Note: the PDK is modified. The flow below ran on ASAP7 with modified .lib files, in which the cells' delays, pin capacitances and power were randomly rescaled. The results are therefore not those of the original ASAP7. The other PDK files (.lef, .gds, wire RC) are unchanged.

--- config.mk ---
export PLATFORM = asap7
export DESIGN_NAME = memory_arbiter
export DESIGN_NICKNAME = d
export VERILOG_FILES = /design/src/rtl/memory_arbiter.sv
export SDC_FILE = /design/constraint.sdc
export NUM_CORES = 1
export LEC_CHECK = 0
export BC_NLDM_LIB_FILES = /design/modified/asap7sc7p5t_AO_RVT_FF_nldm_211120.lib /design/modified/asap7sc7p5t_INVBUF_RVT_FF_nldm_220122.lib /design/modified/asap7sc7p5t_OA_RVT_FF_nldm_211120.lib /design/modified/asap7sc7p5t_SIMPLE_RVT_FF_nldm_211120.lib /design/modified/asap7sc7p5t_SEQ_RVT_FF_nldm_220123.lib
export BUFFER_PORTS_ARGS = -buffer_cell BUFx2_ASAP7_75t_R
export CAP_MARGIN = 20
export CELL_PAD_IN_SITES_DETAIL_PLACEMENT = 2
export CELL_PAD_IN_SITES_GLOBAL_PLACEMENT = 2
export CORE_MARGIN = 1
export CORE_UTILIZATION = 35
export CORNER = BC
export DETAILED_ROUTE_END_ITERATION = 8
export GPL_ROUTABILITY_DRIVEN = 1
export PLACE_DENSITY = 0.87
export SKIP_CTS_REPAIR_TIMING = 1
export SLEW_MARGIN = 20
export SYNTH_ARGS = -nofsm -noshare
export SYNTH_HDL_FRONTEND = slang
export SYNTH_SLANG_ARGS = --single-unit
export TNS_END_PERCENT = 100
--- constraint.sdc ---
# times in ps, capacitances in fF
create_clock -name clock -period 440 [get_ports clock]
set_clock_uncertainty 20 [all_clocks]
set_input_delay 132 -clock clock [delete_from_list [all_inputs] [get_ports clock]]
set_output_delay 132 -clock clock [all_outputs]
set_load 2 [all_outputs]
--- src/rtl/memory_arbiter.sv ---
// Two-port (fetch / load-store) arbiter and access sequencer for a start-pulse memory.
// Define MEM_ARB_ROUND_ROBIN_EN for round-robin tie-breaking; otherwise the data port wins ties.
module memory_arbiter #(
   parameter int WORD_SIZE      = 32,
   parameter int TIMEOUT_CYCLES = 16
) (
   input  logic                 clock,
   input  logic                 reset_n,
   input  logic                 inst_req,
   input  logic [WORD_SIZE-1:0] inst_address,
   output logic                 inst_ack,
   output logic [WORD_SIZE-1:0] inst_rdata,
   output logic                 inst_err,
   input  logic                 data_req,
   input  logic                 data_write,
   input  logic [WORD_SIZE-1:0] data_address,
   input  logic [WORD_SIZE-1:0] data_wdata,
   output logic                 data_ack,
   output logic [WORD_SIZE-1:0] data_rdata,
   output logic                 data_err,
   output logic                 mem_start,
   output logic                 mem_write_enabled,
   output logic                 mem_read_enabled,
   output logic [WORD_SIZE-1:0] mem_address,
   output logic [WORD_SIZE-1:0] mem_input_data,
   input  logic                 mem_valid,
   input  logic [WORD_SIZE-1:0] mem_output_data,
   input  logic                 mem_err_invalid_address,
   output logic                 busy
);

   localparam int CW = (TIMEOUT_CYCLES > 1) ? $clog2(TIMEOUT_CYCLES) : 1;
   localparam logic [CW-1:0] TIMEOUT_LAST = CW'(TIMEOUT_CYCLES - 1);

   typedef enum logic [2:0] {IDLE, SETUP, START, WAIT, RESP} state_t;
   typedef enum logic {GRANT_INST, GRANT_DATA} grant_t;

   state_t               state;
   grant_t               grant;
   logic [CW-1:0]        wait_count;
   logic                 pick_data;
   logic                 resp_now;
   logic                 resp_err;
   logic [WORD_SIZE-1:0] resp_data;

`ifdef MEM_ARB_ROUND_ROBIN_EN
   grant_t last_grant;
   always_comb pick_data = data_req && (!inst_req || last_grant == GRANT_INST);
`else
   always_comb pick_data = data_req;
`endif

   // Decide whether this cycle closes the access: address error in SETUP, or write/valid/timeout in WAIT.
   always_comb begin
      resp_now  = 1'b0;
      resp_err  = 1'b0;
      resp_data = '0;
      case (state)
         SETUP: begin
            if (mem_err_invalid_address) begin
               resp_now = 1'b1;
               resp_err = 1'b1;
            end
         end
         WAIT: begin
            if (mem_write_enabled) begin
               resp_now = 1'b1;
            end else if (mem_valid) begin
               resp_now  = 1'b1;
               resp_data = mem_output_data;
            end else if (wait_count == TIMEOUT_LAST) begin
               resp_now = 1'b1;
               resp_err = 1'b1;
            end
         end
         default: ;
      endcase
   end

   always_ff @(posedge clock) begin
      if (!reset_n) begin
         state             <= IDLE;
         grant             <= GRANT_INST;
         wait_count        <= '0;
         inst_ack          <= 1'b0;
         inst_rdata        <= '0;
         inst_err          <= 1'b0;
         data_ack          <= 1'b0;
         data_rdata        <= '0;
         data_err          <= 1'b0;
         mem_start         <= 1'b0;
         mem_write_enabled <= 1'b0;
         mem_read_enabled  <= 1'b0;
         mem_address       <= '0;
         mem_input_data    <= '0;
         busy              <= 1'b0;
`ifdef MEM_ARB_ROUND_ROBIN_EN
         last_grant        <= GRANT_INST;
`endif
      end else begin
         inst_ack  <= 1'b0;
         data_ack  <= 1'b0;
         mem_start <= 1'b0;
         if (resp_now) begin
            state             <= RESP;
            mem_write_enabled <= 1'b0;
            mem_read_enabled  <= 1'b0;
            if (grant == GRANT_DATA) begin
               data_ack   <= 1'b1;
               data_err   <= resp_err;
               data_rdata <= resp_data;
            end else begin
               inst_ack   <= 1'b1;
               inst_err   <= resp_err;
               inst_rdata <= resp_data;
            end
         end else begin
            case (state)
               IDLE: begin
                  if (inst_req || data_req) begin
                     state             <= SETUP;
                     busy              <= 1'b1;
                     grant             <= pick_data ? GRANT_DATA : GRANT_INST;
                     mem_address       <= pick_data ? data_address : inst_address;
                     mem_input_data    <= pick_data ? data_wdata : '0;
                     mem_write_enabled <= pick_data && data_write;
                     mem_read_enabled  <= !(pick_data && data_write);
`ifdef MEM_ARB_ROUND_ROBIN_EN
                     last_grant        <= pick_data ? GRANT_DATA : GRANT_INST;
`endif
                  end
               end
               SETUP: begin
                  state     <= START;
                  mem_start <= 1'b1;
               end
               START: begin
                  state      <= WAIT;
                  wait_count <= '0;
               end
               WAIT: wait_count <= wait_count + 1'b1;
               RESP: begin
                  state <= IDLE;
                  busy  <= 1'b0;
               end
               default: state <= IDLE;
            endcase
         end
      end
   end

endmodule

--- asap7_excerpts/config.mk ---
# Excerpt of asap7/config.mk
# The design's config.mk overrides what is set with ?=.
export DONT_USE_CELLS          = *x1p*_ASAP7* *xp*_ASAP7*
export DONT_USE_CELLS          += SDF* ICG*
export MIN_ROUTING_LAYER       ?= M2
export MIN_CLK_ROUTING_LAYER   ?= M4
export MAX_ROUTING_LAYER       ?= M7
--- asap7_excerpts/tech.lef ---
# Excerpt of asap7/lef/asap7_tech_1x_201209.lef
LAYER M2
  TYPE ROUTING ;
  DIRECTION HORIZONTAL ;
  WIDTH 0.018 ;
  PITCH 0.045 0.036 ;
END M2
LAYER M3
  TYPE ROUTING ;
  DIRECTION VERTICAL ;
  PITCH 0.036 ;
  WIDTH 0.018 ;
END M3
LAYER M4
  TYPE ROUTING ;
  DIRECTION HORIZONTAL ;
  PITCH 0.048 ;
  WIDTH 0.024 ;
END M4
LAYER M5
  TYPE ROUTING ;
  DIRECTION VERTICAL ;
  PITCH 0.048 ;
  WIDTH 0.024 ;
END M5
LAYER M6
  TYPE ROUTING ;
  DIRECTION HORIZONTAL ;
  PITCH 0.064 ;
  WIDTH 0.032 ;
END M6
LAYER M7
  TYPE ROUTING ;
  DIRECTION VERTICAL ;
  PITCH 0.064 ;
  WIDTH 0.032 ;
  TYPE ROUTING ;
  DIRECTION VERTICAL ;
END M7
# Excerpt of asap7/lef/asap7sc7p5t_28_R_1x_220121a.lef
SITE asap7sc7p5t
  CLASS CORE ;
  SIZE 0.054 BY 0.270 ;
END asap7sc7p5t
--- asap7_excerpts/setRC.tcl ---
# Excerpt of asap7/setRC.tcl
# Resistance in kohm and capacitance in fF, per um of wire. Final timing uses extracted values instead.
set_layer_rc -layer M2 -resistance 4.62311E-02 -capacitance 1.84542E-01
set_layer_rc -layer M3 -resistance 3.63251E-02 -capacitance 1.53955E-01
set_layer_rc -layer M4 -resistance 2.03083E-02 -capacitance 1.89434E-01
set_layer_rc -layer M5 -resistance 1.93005E-02 -capacitance 1.71593E-01
set_layer_rc -layer M6 -resistance 1.18619E-02 -capacitance 1.76146E-01
set_layer_rc -layer M7 -resistance 1.25311E-02 -capacitance 1.47030E-01
set_wire_rc -signal -resistance 3.23151E-02 -capacitance 1.73323E-01
set_wire_rc -clock -resistance 5.13971E-02 -capacitance 1.44549E-01
--- asap7_excerpts/modified/cells.lib ---
/* modified .lib (not the original values) */
/* An excerpt, not the whole library; the values are the modified ones that the flow read. Cells:
   for some kinds of gate, the type with the most instances after synthesis of run 1. It also covers
   part of the worst setup path after synthesis of run 1. Some of that path's arcs have their delay
   table, with only the index points near the path's slews and loads. The other tables are samples,
   cut to their first index points. All files have the units and conditions of the first. Other
   cells, attributes and tables are omitted. */
/* /design/modified/asap7sc7p5t_AO_RVT_FF_nldm_211120.lib (modified) */
library (asap7sc7p5t_AO_RVT_FF_nldm_211120) {
  delay_model : table_lookup;
  capacitive_load_unit (1,ff);
  leakage_power_unit : "1pW";
  time_unit : "1ps";
  voltage_unit : "1V";
  input_threshold_pct_fall : 50;
  input_threshold_pct_rise : 50;
  nom_voltage : 0.77;
  output_threshold_pct_fall : 50;
  output_threshold_pct_rise : 50;
  slew_lower_threshold_pct_fall : 10;
  slew_lower_threshold_pct_rise : 10;
  slew_upper_threshold_pct_fall : 90;
  slew_upper_threshold_pct_rise : 90;
  lu_table_template (delay_template_7x7_x1) {
    variable_1 : input_net_transition;
    variable_2 : total_output_net_capacitance;
  }
  cell (AO21x1_ASAP7_75t_R) {
    area : 0.08748;
    leakage_power () {
      value : 66.4322;
    }
    pin (Y) {
      direction : output;
      function : "(A1 * A2) + (B)";
      timing () {
        related_pin : "A1";
        timing_sense : positive_unate;
        timing_type : combinational;
        cell_rise (delay_template_7x7_x1) {
          index_1 ("5, 10");
          index_2 ("0.72, 1.44");
          values ( \
            "15.2588, 18.0737", \
            "16.3453, 19.1648" \
          );
        }
      }
    }
    pin (A1) {
      direction : input;
      capacitance : 0.452606;
    }
    pin (A2) {
      direction : input;
      capacitance : 0.462946;
    }
    pin (B) {
      direction : input;
      capacitance : 0.463158;
    }
  }
}
/* /design/modified/asap7sc7p5t_INVBUF_RVT_FF_nldm_220122.lib (modified) */
library (asap7sc7p5t_INVBUF_RVT_FF_nldm_211120) {
  lu_table_template (delay_template_7x7_x1) {
    variable_1 : input_net_transition;
    variable_2 : total_output_net_capacitance;
  }
  cell (BUFx2_ASAP7_75t_R) {
    area : 0.0729;
    leakage_power () {
      value : 109.593;
    }
    pin (Y) {
      direction : output;
      function : "A";
      timing () {
        related_pin : "A";
        timing_sense : positive_unate;
        timing_type : combinational;
        cell_rise (delay_template_7x7_x1) {
          index_1 ("5, 10, 20");
          index_2 ("1.44, 2.88, 5.76");
          values ( \
            "12.9613, 15.2973, 19.4394", \
            "14.5188, 16.8487, 20.9934", \
            "17.2788, 19.5942, 23.7283" \
          );
        }
        cell_fall (delay_template_7x7_x1) {
          index_1 ("5, 10, 20");
          index_2 ("2.88, 5.76");
          values ( \
            "15.7616, 19.6152", \
            "17.4176, 21.2416", \
            "20.5832, 24.41" \
          );
        }
      }
    }
    pin (A) {
      direction : input;
      capacitance : 0.55396;
    }
  }
  cell (INVx1_ASAP7_75t_R) {
    area : 0.04374;
    leakage_power () {
      value : 22.179;
    }
    pin (Y) {
      direction : output;
      function : "!A";
      timing () {
        related_pin : "A";
        timing_sense : negative_unate;
        timing_type : combinational;
        cell_rise (delay_template_7x7_x1) {
          index_1 ("5, 10, 20");
          index_2 ("0.72, 1.44, 2.88");
          values ( \
            "8.13393, 11.2268, 17.283", \
            "10.4487, 13.8604, 19.8894", \
            "13.7244, 18.2563, 25.3974" \
          );
        }
      }
    }
    pin (A) {
      direction : input;
      capacitance : 0.560647;
    }
  }
}
/* /design/modified/asap7sc7p5t_OA_RVT_FF_nldm_211120.lib (modified) */
library (asap7sc7p5t_OA_RVT_FF_nldm_211120) {
  lu_table_template (delay_template_7x7_x1) {
    variable_1 : input_net_transition;
    variable_2 : total_output_net_capacitance;
  }
  power_lut_template (power_template_7x7_x1) {
    variable_1 : input_transition_time;
    variable_2 : total_output_net_capacitance;
  }
  cell (OA211x2_ASAP7_75t_R) {
    area : 0.11664;
    pin (Y) {
      direction : output;
      function : "(A1 * B * C) + (A2 * B * C)";
      timing () {
        related_pin : "A1";
        timing_sense : positive_unate;
        timing_type : combinational;
        cell_rise (delay_template_7x7_x1) {
          index_1 ("5, 10, 20");
          index_2 ("1.44, 2.88, 5.76");
          values ( \
            "21.8757, 25.1352, 30.5186", \
            "23.4799, 26.6313, 32.0406", \
            "26.5687, 29.7965, 35.1855" \
          );
        }
        cell_fall (delay_template_7x7_x1) {
          index_1 ("10, 20");
          index_2 ("1.44, 2.88");
          values ( \
            "26.4217, 29.5831", \
            "28.8571, 31.9995" \
          );
        }
      }
    }
    pin (A1) {
      direction : input;
      capacitance : 0.454579;
    }
    pin (A2) {
      direction : input;
      capacitance : 0.479152;
    }
    pin (B) {
      direction : input;
      capacitance : 0.367094;
    }
    pin (C) {
      direction : input;
      capacitance : 0.375699;
    }
  }
  cell (OA31x2_ASAP7_75t_R) {
    area : 0.2187;
    leakage_power () {
      value : 91.8476;
    }
    pin (Y) {
      direction : output;
      function : "(A1 * B1) + (A2 * B1) + (A3 * B1)";
      internal_power () {
        related_pin : "B1";
        when : "(!A1 * !A2 * A3)";
        rise_power (power_template_7x7_x1) {
          index_1 ("5, 10");
          index_2 ("1.44, 2.88");
          values ( \
            "0.221624, 0.228598", \
            "0.217981, 0.224837" \
          );
        }
      }
    }
    pin (A1) {
      direction : input;
      capacitance : 0.820562;
    }
    pin (A2) {
      direction : input;
      capacitance : 0.824179;
    }
    pin (A3) {
      direction : input;
      capacitance : 0.9733;
    }
    pin (B1) {
      direction : input;
      capacitance : 0.467178;
    }
  }
}
/* /design/modified/asap7sc7p5t_SIMPLE_RVT_FF_nldm_211120.lib (modified) */
library (asap7sc7p5t_SIMPLE_RVT_FF_nldm_250407) {
  lu_table_template (delay_template_7x7) {
    variable_1 : input_net_transition;
    variable_2 : total_output_net_capacitance;
  }
  power_lut_template (power_template_7x7) {
    variable_1 : input_transition_time;
    variable_2 : total_output_net_capacitance;
  }
  cell (AND2x2_ASAP7_75t_R) {
    area : 0.08748;
    cell_leakage_power : 129.773;
    leakage_power () {
      value : 129.773;
    }
    pin (Y) {
      direction : output;
      function : "(A * B)";
      timing () {
        related_pin : "A";
        timing_sense : positive_unate;
        timing_type : combinational;
        cell_rise (delay_template_7x7) {
          index_1 ("5, 10, 20");
          index_2 ("1.44, 2.88, 5.76");
          values ( \
            "22.1363, 25.9267, 32.4652", \
            "23.6138, 27.4006, 33.9305", \
            "26.2507, 30.0576, 36.6068" \
          );
        }
      }
      internal_power () {
        related_pin : "B";
        rise_power (power_template_7x7) {
          index_1 ("5, 10, 20");
          index_2 ("1.44, 2.88, 5.76");
          values ( \
            "0.456204, 0.471439, 0.486102", \
            "0.449306, 0.462622, 0.478769", \
            "0.440625, 0.448861, 0.466157" \
          );
        }
      }
    }
    pin (A) {
      direction : input;
      capacitance : 0.582493;
    }
    pin (B) {
      direction : input;
      capacitance : 0.594321;
    }
  }
  cell (NAND2x1_ASAP7_75t_R) {
    area : 0.08748;
    cell_leakage_power : 86.1669;
    leakage_power () {
      value : 86.1669;
    }
    pin (Y) {
      direction : output;
      function : "(!A) + (!B)";
      timing () {
        related_pin : "B";
        timing_sense : negative_unate;
        timing_type : combinational;
        cell_rise (delay_template_7x7) {
          index_1 ("5, 10, 20");
          index_2 ("1.44, 2.88, 5.76");
          values ( \
            "8.56145, 12.6455, 20.5615", \
            "10.2139, 14.3069, 22.2784", \
            "13.2252, 17.7827, 25.769" \
          );
        }
      }
    }
    pin (A) {
      direction : input;
      capacitance : 0.744496;
    }
    pin (B) {
      direction : input;
      capacitance : 0.745579;
    }
  }
  cell (NOR3x2_ASAP7_75t_R) {
    area : 0.2916;
    cell_leakage_power : 87.276;
    leakage_power () {
      value : 87.276;
    }
    pin (Y) {
      direction : output;
      function : "(!A * !B * !C)";
      timing () {
        related_pin : "A";
        timing_sense : negative_unate;
        timing_type : combinational;
        cell_rise (delay_template_7x7) {
          index_1 ("5, 10");
          index_2 ("1.44, 2.88");
          values ( \
            "9.67665, 12.6026", \
            "11.612, 14.5514" \
          );
        }
      }
    }
    pin (A) {
      direction : input;
      capacitance : 2.34938;
    }
    pin (B) {
      direction : input;
      capacitance : 2.29671;
    }
    pin (C) {
      direction : input;
      capacitance : 2.13182;
    }
  }
  cell (OR5x1_ASAP7_75t_R) {
    area : 0.11664;
    cell_leakage_power : 59.2918;
    leakage_power () {
      value : 59.2918;
    }
    pin (Y) {
      direction : output;
      function : "(A) + (B) + (C) + (D) + (E)";
      timing () {
        related_pin : "A";
        timing_sense : positive_unate;
        timing_type : combinational;
        cell_rise (delay_template_7x7) {
          index_1 ("5, 10, 20");
          index_2 ("0.72, 1.44");
          values ( \
            "16.3747, 19.3003", \
            "18.4496, 21.3748", \
            "21.882, 24.8385" \
          );
        }
      }
    }
    pin (A) {
      direction : input;
      capacitance : 0.595707;
    }
    pin (B) {
      direction : input;
      capacitance : 0.548602;
    }
    pin (C) {
      direction : input;
      capacitance : 0.546498;
    }
    pin (D) {
      direction : input;
      capacitance : 0.546924;
    }
    pin (E) {
      direction : input;
      capacitance : 0.589731;
    }
  }
}
/* /design/modified/asap7sc7p5t_SEQ_RVT_FF_nldm_220123.lib (modified) */
library (asap7sc7p5t_SEQ_RVT_FF_nldm_220123) {
  lu_table_template (delay_template_7x7) {
    variable_1 : input_net_transition;
    variable_2 : total_output_net_capacitance;
  }
  power_lut_template (passive_power_template_7x1) {
    variable_1 : input_transition_time;
  }
  cell (DFFHQNx1_ASAP7_75t_R) {
    area : 0.2916;
    leakage_power () {
      value : 162.754;
    }
    pin (QN) {
      direction : output;
      function : "IQN";
      timing () {
        related_pin : "CLK";
        timing_sense : non_unate;
        timing_type : rising_edge;
        cell_rise (delay_template_7x7) {
          index_1 ("5, 10");
          index_2 ("0.72, 1.44, 2.88");
          values ( \
            "39.4932, 43.3909, 49.7635", \
            "41.3335, 45.1846, 51.5645" \
          );
        }
      }
    }
    pin (CLK) {
      direction : input;
      capacitance : 0.381067;
      internal_power () {
        when : "(!D * !QN)";
        fall_power (passive_power_template_7x1) {
          index_1 ("5, 10");
          values ( \
            "0.489058, 0.485111" \
          );
        }
      }
    }
    pin (D) {
      direction : input;
      capacitance : 0.453585;
    }
    ff (IQN,IQNN) {
      clocked_on : "CLK";
      next_state : "!D";
    }
  }
}
The following results are with the modified .lib, not the original.
# Yosys cells after proc, flatten, opt, wreduce, memory -nomap -nowiden
# Cells that the tools add are included.
# word_totals
mem_count	0
latchBits	0
mem_bits_ro	0
ramBits	0
input_bits	135
word_cells	68
regBits	144
output_inout_bits	136
# classes
n_reduce_logical	16
n_mux	23
n_bitwise	4
n_eq_ne	8
n_mul	0
div	0
add_sub_neg	1
shifts	0
magnitude_cmp	0
# op_table
cell	n
two-way mux 32 bit	5
AND reduction 2 bit	7
case mux 3 bit (4 select lines)	1
two-way mux 1 bit	11
case mux 4 bit (2 select lines)	1
equality test 3 x 2 -> 1 bit (second input constant)	2
two-way mux 3 bit	2
case mux 1 bit (2 select lines)	3
AND reduction 3 bit	2
adder 4 x 1 -> 4 bit (second input constant)	1
equality test 4 bit (second input constant)	1
!= test 2 bit (second input constant)	2
inverter 1 bit	4
nonzero test 2 bit	2
equality test 3 x 1 -> 1 bit (second input constant)	1
equality test 3 bit (second input constant)	1
logical NOT 3 bit	1
!= test 3 bit (second input constant)	1
OR reduction 2 bit	1
logical AND 1 bit	1
logical NOT 1 bit	1
logical OR 1 bit	1

# Logic depth before layout (Yosys ltp)
# Gate-level depths: netlist of run 1.
# depth
depth_word	7
depth_mapped	8
ltp_nobuf	4

# Least setup slack after synthesis of run 1
# Ideal clock, no wire load.
# synth_timing
path_type	input port to flip-flop
start	input data_req
end	register mem_address[10]
n_path_buf	5
setup_ps	17.4
slack_ps	115.2
t_required_ps	402.6
stages	8
t_arrival_ps	287.4
path_cell_list	BUFx2 > OA211x2 > BUFx2 > NAND2x1 > BUFx2 > BUFx2 > OA211x2 > BUFx2
# synth_between
elab_chain_len	2
elab_cells_between_ends	3
classes_between	1 x mux; 2 x reduce/logical
# synth_lines
element	line	source
start: declaration	14	input logic data_req,
logical OR 1 bit	120	if (inst_req || data_req) begin
AND reduction 3 bit (no source line)	-	
end signal: assignment	124	mem_address <= pick_data ? data_address : inst_address;
end: declaration	24	output logic [WORD_SIZE-1:0] mem_address,
# Several ways; a longest one is shown, not always the timed one.
# A chain may end at the register's enable or synchronous reset.

# Worst setup path in the final report of run 1
# layout_timing
start	register mem_write_enabled
end	output mem_write_enabled
# layout_rtl
element	line	source
start: declaration	22	output logic mem_write_enabled,
start signal: assignment	126	mem_write_enabled <= pick_data && data_write;
# No word-level cell between the ends.

# Cells and area after synthesis of run 1, for the excerpt's cell types
# synth_cells_by_type
cell	n	total_area_um2
DFFHQNx1	144	41.990
INVx1	143	6.255
AND2x2	135	11.810
AO21x1	100	8.748
BUFx2	95	6.926
OA31x2	66	14.434
OA211x2	35	4.082
NOR3x2	2	0.583
NAND2x1	2	0.175
OR5x1	1	0.117
other types (24)	145	16.446
all cells	868	111.566

# Cell delays on the worst setup path before layout of run 1
# Ideal clock, no wire load.
# synth_launch
path_type	input port to flip-flop
port_arrival_ps	132.0
# synth_arcs
cell	arc	edges	input_transition_ps	fanout	load_cap_fF	arc_delay_ps
BUFx2	A to Y	fall to fall	0.0	10	5.64	17.8
OA211x2	A1 to Y	fall to fall	17.1	1	0.55	26.2
BUFx2	A to Y	fall to fall	10.4	8	4.43	19.6
NAND2x1	B to Y	fall to rise	14.3	4	2.22	13.8
BUFx2	A to Y	rise to rise	19.9	10	4.05	21.2
BUFx2	A to Y	rise to rise	15.4	10	4.51	20.7
OA211x2	A1 to Y	rise to rise	16.7	1	0.55	23.6
BUFx2	A to Y	rise to rise	8.6	1	0.45	12.5
# synth_path_end
t_arrival_ps	287.4
t_required_ps	402.6
slack_ps	115.2

The following results are with the modified .lib, not the original.
==> results of run 1 <==
==> worst paths after layout <==
path,slack (ps),end,cells after the start,from
setup reg to reg,133,inst_rdata[5]$_SDFFE_PN0P_,6,state[1]$_SDFFE_PP0P_
setup / recovery,124,mem_write_enabled,2,mem_write_enabled$_SDFFE_PP0P_
hold reg to reg,28,wait_count[3]$_SDFFE_PN0P_,1,wait_count[3]$_SDFFE_PN0P_
hold / removal,28,wait_count[3]$_SDFFE_PN0P_,1,wait_count[3]$_SDFFE_PN0P_
==> area by class of cell <==
type,count,area (µm²)
Clock buffer,19,3.51
Clock inverter,13,1.04
Fill cell,1966,180
Inverter,145,6.40
Multi-Input combinational cell,468,54.1
Sequential cell,144,42.0
Tap cell,130,3.79
Timing Repair Buffer,291,21.8
==> critical path, cell delays in order (launching register included) <==
cell and delay, ps:
DFFHQNx1 53, INVx1 27, BUFx2 22
==> power by group <==
| group | switching [mW] | leakage, nW | total, mW | internal (mW) |
|---|---|---|---|---|
| Sequential | 0.0129 | 25.4 | 0.384 | 0.371 |
| Clock | 0.179 | 4.65 | 0.403 | 0.224 |
| Combinational | 0.162 | 60.9 | 0.289 | 0.127 |
==> sequential cells by signal, summed over array words and instances, names as in the netlist, 3 cells and up <==
name and flops:
mem_input_data 32, state 3, wait_count 4, mem_address 32, data_rdata 32, inst_rdata 32
==> per-stage QoR <==
| step | hold slack (ps) | instances | worst slack, ps | power, mW |
|---|---|---|---|---|
| 2_1_floorplan | 23.5 | 868 | 115 | 0.631 |
| 3_3_place_gp | 27.0 | 1178 | 73.6 | 0.682 |
| 3_5_place_dp | 27.4 | 1178 | 68.3 | 0.687 |
| 4_1_cts | 27.7 | 1210 | 120 | 1.09 |
| 5_1_grt | 30.4 | 1210 | 115 | 1.12 |
| 6_report | 27.7 | 1210 | 124 | 1.08 |
==> placed cells by master (no fill, tap or decap), drive strengths merged <==
cell	n
OR4	1
OAI21	1
AND4	6
AOI21	2
OR2	1
NOR3	3
AND5	1
INV	158
AO32	1
OR3	1
OR5	1
AND3	36
AO21	130
OA31	66
DFFHQN	144
AOI221	1
AO211	1
AO221	1
AO22	32
OA21	7
AND2	135
NAND2	2
NOR2	1
OAI22	1
BUF	310
OA211	35
AOI211	2
==> kinds of logic after synthesis <==
| kind of cell | count (synthesis) | share of synthesized area, % |
|---|---|---|
| flip-flops | 144 | 37.6 |
| AO/OA/AOI/OAI | 280 | 33.0 |
| AND/OR/NAND/NOR | 188 | 15.5 |
| buffers and inverters | 256 | 13.9 |
==> per-layer routing <==
metal	share of wire [%]	vias to the layer above	GRT usage, %
M1	-	3239	-
M2	38	4468	18.6
M3	45	435	17.5
M4	12	133	5.53
M5	4.1	2	2.47
M6	0	0	0
M7	0	-	0
==> results.md, run 1 <==
- Core Util, Final: 42.4%
- Overall Global Routing Usage: 8.99%
- Core ar.: 313 µm²
- I/O Buffers: 270
- Post-synthesis average cell area: 0.129 µm²
- Largest net degree at the start of global routing: 57
- Crit Path Class: flop to output port
- DRT iter0 DRCs: 213
- DR vias: 8,277
- TritonRoute pass-1 iters: 4
- Mapped Area: 112 µm²
- Max_slew headroom: 66.7%
- Die ar.: 394 µm²
- Tcrit/Tclk final: 71.8%
- GPL Wtd Cong: 0.544
- CTS Buf Count: 17
- DP HPWL: 2130 µm
- Top_reg_cell synth: DFFHQNx1
- MaxCap Viol Count: 0
- Req. time, crit path: 288 ps
- WL final: 2920 µm
- RSZ-0062 raised after global routing: no
- Commonest cells post-synth: 144 x DFFHQNx1, 143 x INVx1, 135 x AND2x2
- Finished Cell Area: 133 µm²
- Synth Instances: 868
- CTS sink cnt: 144
- Ant diodes: 0
- PwrDens: 8110 mW/mm²
- Status: finished clean
- Setup TNS: 0 ps
- Wire per inst: 2.41 µm
- Wire length on M2: 1110 µm
- Total grt overflow: 0
- Post-DR vias/cell: 6.84
- Dominant cell type by area after synthesis: DFFHQNx1
- Antenna violation net count after detailed routing: 0
- Register area share after synthesis: 37.6%
- Final hold viol count: 0
- Slew @ Worst Pin: 106 ps
- Syn nets: 1,003
- Yosys synthesis warning count: 1
- Min Clock Period, post-route: 316 ps
- Worst Setup End Kind: output port
- Reg clk slew, reported paths: 11 ps
- P_leak: 91.0 nW
- First-pass GRT wire length: 4480 µm
- Crit path launch type: flop
- Clk Latency, worst-skew pair: 61 ps
- Layout overhead on the synthesized area: 18.9%
- M3 WL: 1320 µm
- Die Width: 19.9 µm
- Max rail drop VDD: 2.64 mV
- Hold Path Class: flop to flop
- Area contributors post-synth: DFFHQNx1 38%, OA31x2 13%, AND2x2 11%, AO21x1 7.8%, BUFx2 6.2%
- Clock buffer depth: 2
- Crit path max fanout: 4
- # nets final: 1,202
- FP Rows: 65
- DR WL M4: 359 µm
- Distinct cells, synth: 34
- Final setup viols: 0
- I/O pin count: 271
- Area post-placement: 128 µm²
- Clock root cell: BUFx4
- Via count of the first global-routing pass: 8,533
- DRC: 0
- Htree depth: 4
- Max Fclk: 3170 MHz
- Post-synthesis register bit count: 144
- Final Max Slew Viols: 0
- Share of layout cells above drive strength 1: 56.0%
- Critical path arrival: 164 ps
- Asr flop ratio synth: 0%
- CTS tree: built
- Die Y: 19.9 µm
- Post-synth top area share: 37.6%
- Initial core utilization: 35.7%
- Most frequent cell after synthesis: DFFHQNx1
No activity file was read; power rests on OpenSTA's default activity.
==> run 2: changes to the inputs <==
--- a/config.mk
+++ b/config.mk
@@ -5,17 +5,18 @@
 export SDC_FILE = /design/constraint.sdc
 export NUM_CORES = 1
 export LEC_CHECK = 0
+export ABC_AREA = 1
 export BC_NLDM_LIB_FILES = /design/modified/asap7sc7p5t_AO_RVT_FF_nldm_211120.lib /design/modified/asap7sc7p5t_INVBUF_RVT_FF_nldm_220122.lib /design/modified/asap7sc7p5t_OA_RVT_FF_nldm_211120.lib /design/modified/asap7sc7p5t_SIMPLE_RVT_FF_nldm_211120.lib /design/modified/asap7sc7p5t_SEQ_RVT_FF_nldm_220123.lib
 export BUFFER_PORTS_ARGS = -buffer_cell BUFx2_ASAP7_75t_R
 export CAP_MARGIN = 20
 export CELL_PAD_IN_SITES_DETAIL_PLACEMENT = 2
 export CELL_PAD_IN_SITES_GLOBAL_PLACEMENT = 2
 export CORE_MARGIN = 1
-export CORE_UTILIZATION = 35
+export CORE_UTILIZATION = 29
 export CORNER = BC
 export DETAILED_ROUTE_END_ITERATION = 8
 export GPL_ROUTABILITY_DRIVEN = 1
-export PLACE_DENSITY = 0.87
+export PLACE_DENSITY = 0.78
 export SKIP_CTS_REPAIR_TIMING = 1
 export SLEW_MARGIN = 20
 export SYNTH_ARGS = -nofsm -noshare
==> constraint.sdc (replaced) <==
# times in ps, capacitances in fF
create_clock -name clock -period 270 [get_ports clock]
set_clock_uncertainty 20 [all_clocks]
set_input_delay 81 -clock clock [delete_from_list [all_inputs] [get_ports clock]]
set_output_delay 81 -clock clock [all_outputs]
set_load 2 [all_outputs]
The following results are with the modified .lib, not the original.
==> results.md, run 2 <==
- Status: finished clean
- Crit path launch type: flop
- Die Y: 21.8 µm
- Min-delay src: data_wdata[24]
- Initial core utilization: 29.6%
- Min Clock Period, post-route: 255 ps
- Cell family with most CP delay: flip-flops
- Req. time, crit path: 169 ps
- Share of layout cells above drive strength 1: 31.5%
- Critical path arrival: 154 ps
- Clk Latency, worst-skew pair: 62 ps
- Clock root cell: BUFx4
- WL final: 2970 µm
- I/O pin count: 271
- CP endpoint: mem_write_enabled
- Register area share after synthesis: 37.1%
- Yosys synthesis warning count: 1
- Most frequent cell after synthesis: NAND2x1
- Ant diodes: 0
- Setup WS post-layout: 14.6 ps
- Pre-CTS WS: 5.91 ps
- Largest net degree at the start of global routing: 55
- Clock buffer depth: 2
- Die ar.: 474 µm²
- DP HPWL: 2300 µm
- Total grt overflow: 0
- DRT iter0 DRCs: 86
- Launch point of the worst reg-to-reg path: state[2]$_SDFFE_PN0P_
- RSZ-0062 raised after global routing: no
- First-pass GRT wire length: 4660 µm
- Commonest non-fill, non-tap cells in the layout: 272 x BUFx2, 182 x NAND2x1, 150 x INVx1
- Syn nets: 1,077
- Post-synth top area share: 37.1%
- Mapped Area: 113 µm²
- Max_slew headroom: 64.3%
- CTS tree: built
- Slew @ Worst Pin: 114 ps
- Dominant cell type by area after synthesis: DFFHQNx1
- Wire per inst: 2.17 µm
- Most common cell after layout, fill and taps aside: BUFx2
- Overall Global Routing Usage: 7.84%
- I/O Buffers: 270
- P_leak: 96.9 nW
- Via count of the first global-routing pass: 8,790
- Post-synthesis average cell area: 0.120 µm²
- Post-DR vias/cell: 6.14
- Stages on worst setup path: 2
- Setup slack, reg-to-reg: 15 ps
- Distinct cells, synth: 19
- Asr flop ratio synth: 0%
- Antenna violation net count after detailed routing: 0
- DRC: 0
- Slowest cell on crit path: DFFHQNx1
- Hold Path Class: primary input to flop
- FF-to-FF End: data_rdata[8]$_SDFFE_PN0P_
- Layout overhead on the synthesized area: 25.4%
- Worst path max stage delay: 51 ps
- Htree depth: 4
- Final Max Slew Viols: 0
- Fill count: 2,373
- TritonRoute pass-1 iters: 4
- Commonest cells post-synth: 182 x NAND2x1, 152 x INVx1, 144 x DFFHQNx1
- CP startpoint: mem_write_enabled$_SDFFE_PP0P_
- Max Fclk: 3920 MHz
- FP Rows: 72
- Final setup viols: 0
- Reg clk slew, reported paths: 11 ps
- Synth Instances: 942
- Core ar.: 383 µm²
- Setup TNS: 0 ps
- PwrDens: 13,300 mW/mm²
- WP buf/inv: 2
- Critical path cell sequence: INVx2, BUFx2
- Hold slack: 12.7 ps
- Tcrit/Tclk final: 94.6%
- Post-synthesis register bit count: 144
- Area contributors post-synth: DFFHQNx1 37%, NAND2x1 14%, AOI21x1 11%, NAND3x1 10%, NOR2x1 8.2%
- MaxCap Viol Count: 0
- Worst Setup End Kind: output port
- Crit Path Class: flop to output port
- Worst-case reg-to-reg path depth: 8
- GPL Wtd Cong: 0.544
- Max rail drop VDD: 3.74 mV
- Core Util, Final: 37.1%
- CTS sink cnt: 144
- Crit path max fanout: 3
- Final hold viol count: 0
- Top_reg_cell synth: DFFHQNx1
- DR vias: 8,397
- # nets final: 1,346
- Die Width: 21.8 µm
- CTS Buf Count: 17
-- run 2: per-layer routing --
layer  wire [µm]  track usage (%)  share of wire, %  vias to the layer above
M1             -                -                 -                     3417
M2          1130             15.7                38                     4371
M3          1400             15.4                47                      396
M4           237             3.51               8.0                      213
M5           211             3.88               7.1                        0
M6             0                0                 0                        0
M7             0                0                 0                        -
-- run 2: power breakdown --
group          switching, mW  total [mW]  internal (mW)
Clock                  0.280       0.669          0.389
Combinational          0.364       0.578          0.214
Sequential            0.0269       0.639          0.612
Total                  0.670        1.89           1.21
-- run 2: cell type report --
type                       count  area (µm²)  share of cell area (%)
multi-input combinational    582        60.0                    42.2
clock buffer                  22        3.86                    2.72
tap                          144        4.20                    2.96
inverter                     157        7.04                    4.96
clock inverter                10       0.729                   0.513
timing repair buffer         309        24.3                    17.1
sequential                   144        42.0                    29.6
-- run 2: tightest hold or removal path, stage by stage --
cell     delay, ps
BUFx2           11
NAND2x1          8
AOI21x1          8
-- run 2: worst min-delay path by stage --
stage	to	slack [ps]	depth (start not counted)
after global placement	wait_count[3]$_SDFFE_PN0P_	23	1
final	mem_input_data[24]$_SDFFE_PN0P_	13	3
after floorplan	wait_count[3]$_SDFFE_PN0P_	21	1
after CTS	mem_input_data[24]$_SDFFE_PN0P_	8	3
after detailed placement	wait_count[3]$_SDFFE_PN0P_	24	1
after global routing	mem_input_data[25]$_SDFFE_PN0P_	7	3
-- run 2: metrics by stage --
step / instance area, µm² / power [mW] / std cells
after floorplan: 113 / 1.04 / 942
after global placement: 137 / 1.24 / 1336
after detailed placement: 137 / 1.24 / 1336
after CTS: 142 / 1.92 / 1368
after global routing: 142 / 1.98 / 1368
final: 142 / 1.89 / 1368
-- run 2: cell families after synthesis --
group           after synthesis  synth area share (%)
simple gates                400                  35.9
buf+inv                     216                  10.0
compound gates              182                  17.0
flops                       144                  37.1
==> run 3: changes to the inputs <==
--- a/config.mk
+++ b/config.mk
@@ -5,18 +5,17 @@
 export SDC_FILE = /design/constraint.sdc
 export NUM_CORES = 1
 export LEC_CHECK = 0
-export ABC_AREA = 1
 export BC_NLDM_LIB_FILES = /design/modified/asap7sc7p5t_AO_RVT_FF_nldm_211120.lib /design/modified/asap7sc7p5t_INVBUF_RVT_FF_nldm_220122.lib /design/modified/asap7sc7p5t_OA_RVT_FF_nldm_211120.lib /design/modified/asap7sc7p5t_SIMPLE_RVT_FF_nldm_211120.lib /design/modified/asap7sc7p5t_SEQ_RVT_FF_nldm_220123.lib
-export BUFFER_PORTS_ARGS = -buffer_cell BUFx2_ASAP7_75t_R
 export CAP_MARGIN = 20
 export CELL_PAD_IN_SITES_DETAIL_PLACEMENT = 2
 export CELL_PAD_IN_SITES_GLOBAL_PLACEMENT = 2
 export CORE_MARGIN = 1
-export CORE_UTILIZATION = 29
+export CORE_UTILIZATION = 35
 export CORNER = BC
 export DETAILED_ROUTE_END_ITERATION = 8
+export DONT_BUFFER_PORTS = 1
 export GPL_ROUTABILITY_DRIVEN = 1
-export PLACE_DENSITY = 0.78
+export PLACE_DENSITY = 0.77
 export SKIP_CTS_REPAIR_TIMING = 1
 export SLEW_MARGIN = 20
 export SYNTH_ARGS = -nofsm -noshare
The following results are with the modified .lib, not the original.
==> results.md, run 3 (synthesized netlist as in run 1, its figures left out) <==
- Die Y: 19.9 µm
- RSZ-0062 raised after global routing: no
- Hold Crit Depth: 2
- Largest net degree at the start of global routing: 170
- Slew @ Worst Pin: 93.7 ps
- CTS tree: built
- Hold endpoint: inst_rdata[27]$_SDFFE_PN0P_
- Core ar.: 313 µm²
- Antenna violation net count after detailed routing: 0
- Hold Path Class: primary input to flop
- First-pass GRT wire length: 3890 µm
- Wire length on M2: 990 µm
- Launch point of the worst reg-to-reg path: wait_count[3]$_SDFFE_PN0P_
- Final hold viol count: 0
- Wire per inst: 2.72 µm
- Min Clock Period, post-route: 251 ps
- M3 WL: 1090 µm
- WL final: 2590 µm
- Final Max Slew Viols: 0
- Reg clk slew, reported paths: 11 ps
- Overall Global Routing Usage: 7.88%
- WP buf/inv: 1
- Final setup viols: 0
- Worst Setup End Kind: output port
- PwrDens: 14,500 mW/mm²
- Min-delay src: mem_output_data[27]
- Die Width: 19.9 µm
- Clock buffer depth: 2
- Initial core utilization: 35.7%
- Max rail drop VDD: 3.92 mV
- Htree depth: 4
- MaxCap Viol Count: 0
- Ant diodes: 0
- DR vias: 7,081
- Setup TNS: 0 ps
- Req. time, crit path: 169 ps
- # nets final: 943
- Critical path arrival: 150 ps
- Tcrit/Tclk final: 92.8%
- Core Util, Final: 36.5%
- DP HPWL: 1800 µm
- Hold slack: 16.9 ps
- Max Fclk: 3990 MHz
- Slowest cell on crit path: DFFHQNx1
- Setup slack, reg-to-reg: 20 ps
- TritonRoute pass-1 iters: 4
- DRC: 0
- Max_slew headroom: 70.7%
- Clock root cell: BUFx4
- Crit Path Class: flop to output port
- P_leak: 75.9 nW
- Crit path max fanout: 4
- Commonest non-fill, non-tap cells in the layout: 144 x DFFHQNx1, 142 x INVx1, 135 x AND2x2
- FF-to-FF End: inst_rdata[6]$_SDFFE_PN0P_
- Via count of the first global-routing pass: 7,080
- Total grt overflow: 0
- CTS sink cnt: 144
- Cell family with most CP delay: flip-flops
- I/O pin count: 271
- Critical path cell sequence: INVx1
- Post-DR vias/cell: 7.46
- Most common cell after layout, fill and taps aside: DFFHQNx1
- GPL Wtd Cong: 0.548
- Crit path launch type: flop
- Die ar.: 394 µm²
- Worst path max stage delay: 52 ps
- FP Rows: 65
- DR WL M4: 344 µm
- Status: finished clean
- Clk Latency, worst-skew pair: 62 ps
- Worst-case reg-to-reg path depth: 6
- I/O Buffers: 0
- Layout overhead on the synthesized area: 2.37%
- Share of layout cells above drive strength 1: 42.1%
- DRT iter0 DRCs: 170
- CTS Buf Count: 17
run 3: changes by cell type in the layout (fill, tap and decap cells not counted), moves of 30 or more:
| cell | before | now |
|---|---|---|
| AND2x2 | 32 | 135 |
| AND3x1 | 0 | 36 |
| AO21x1 | 66 | 100 |
| AO21x2 | 0 | 30 |
| AO22x1 | 0 | 32 |
| AOI21x1 | 109 | 2 |
| BUFx2 | 272 | 2 |
| NAND2x1 | 182 | 1 |
| NAND3x1 | 73 | 0 |
| NOR2x1 | 106 | 1 |
| OA211x2 | 0 | 35 |
| OA31x2 | 0 | 66 |
run 3: cell type report:
class                      instances  area [µm²]
sequential                       144        42.0
tap                              130        3.79
clock inverter                     9       0.714
clock buffer                      21        3.75
timing repair buffer              32        3.44
inverter                         145        6.40
multi-input combinational        468        54.1
fill                            1764         199
run 3: power by group:
| group | switching, mW | total [mW] | internal [mW] | leakage (nW) |
|---|---|---|---|---|
| Clock | 0.277 | 0.656 | 0.378 | 4.74 |
| Sequential | 0.0175 | 0.622 | 0.605 | 25.4 |
| Combinational | 0.227 | 0.374 | 0.147 | 45.7 |
run 3: worst reg2reg max path: stages (launching register included):
cell      delay, ps
DFFHQNx1         53
OR4x1            24
AND4x2           42
BUFx6f           19
BUFx6f           22
OA31x2           46
AO21x2           15
run 3: how the worst max path moves through the flow:
stage	from	endpoint	slack, ps	cells after the start
finish	mem_write_enabled$_SDFFE_PP0P_	mem_write_enabled	19	1
global route	mem_write_enabled$_SDFFE_PP0P_	mem_write_enabled	9	1
CTS	mem_write_enabled$_SDFFE_PP0P_	mem_write_enabled	13	1
detailed placement	mem_valid	data_rdata[6]$_SDFFE_PN0P_	7	6
global placement	mem_valid	inst_rdata[4]$_SDFFE_PN0P_	7	6
floorplan	data_req	mem_address[10]$_SDFFE_PN0P_	3	8
run 3: metrics by stage:
| stage | instance area (µm²) | instances | worst slack, ps | power (mW) |
|---|---|---|---|---|
| after global routing | 114 | 949 | 8.94 | 1.72 |
| after global placement | 110 | 919 | 7.36 | 1.02 |
| after detailed placement | 110 | 919 | 6.74 | 1.02 |
| after CTS | 114 | 949 | 12.7 | 1.68 |
| final | 114 | 949 | 19.3 | 1.65 |
| after floorplan | 112 | 868 | 2.82 | 1.03 |
run 3: routing by layer:
| metal | vias up | share of wire (%) | track usage (%) |
|---|---|---|---|
| M3 | 412 | 42 | 14.1 |
| M2 | 3811 | 38 | 16.6 |
| M6 | 0 | 0 | 0 |
| M4 | 139 | 13 | 5.32 |
| M5 | 0 | 6.1 | 3.01 |
| M7 | - | 0 | 0 |
| M1 | 2719 | - | - |
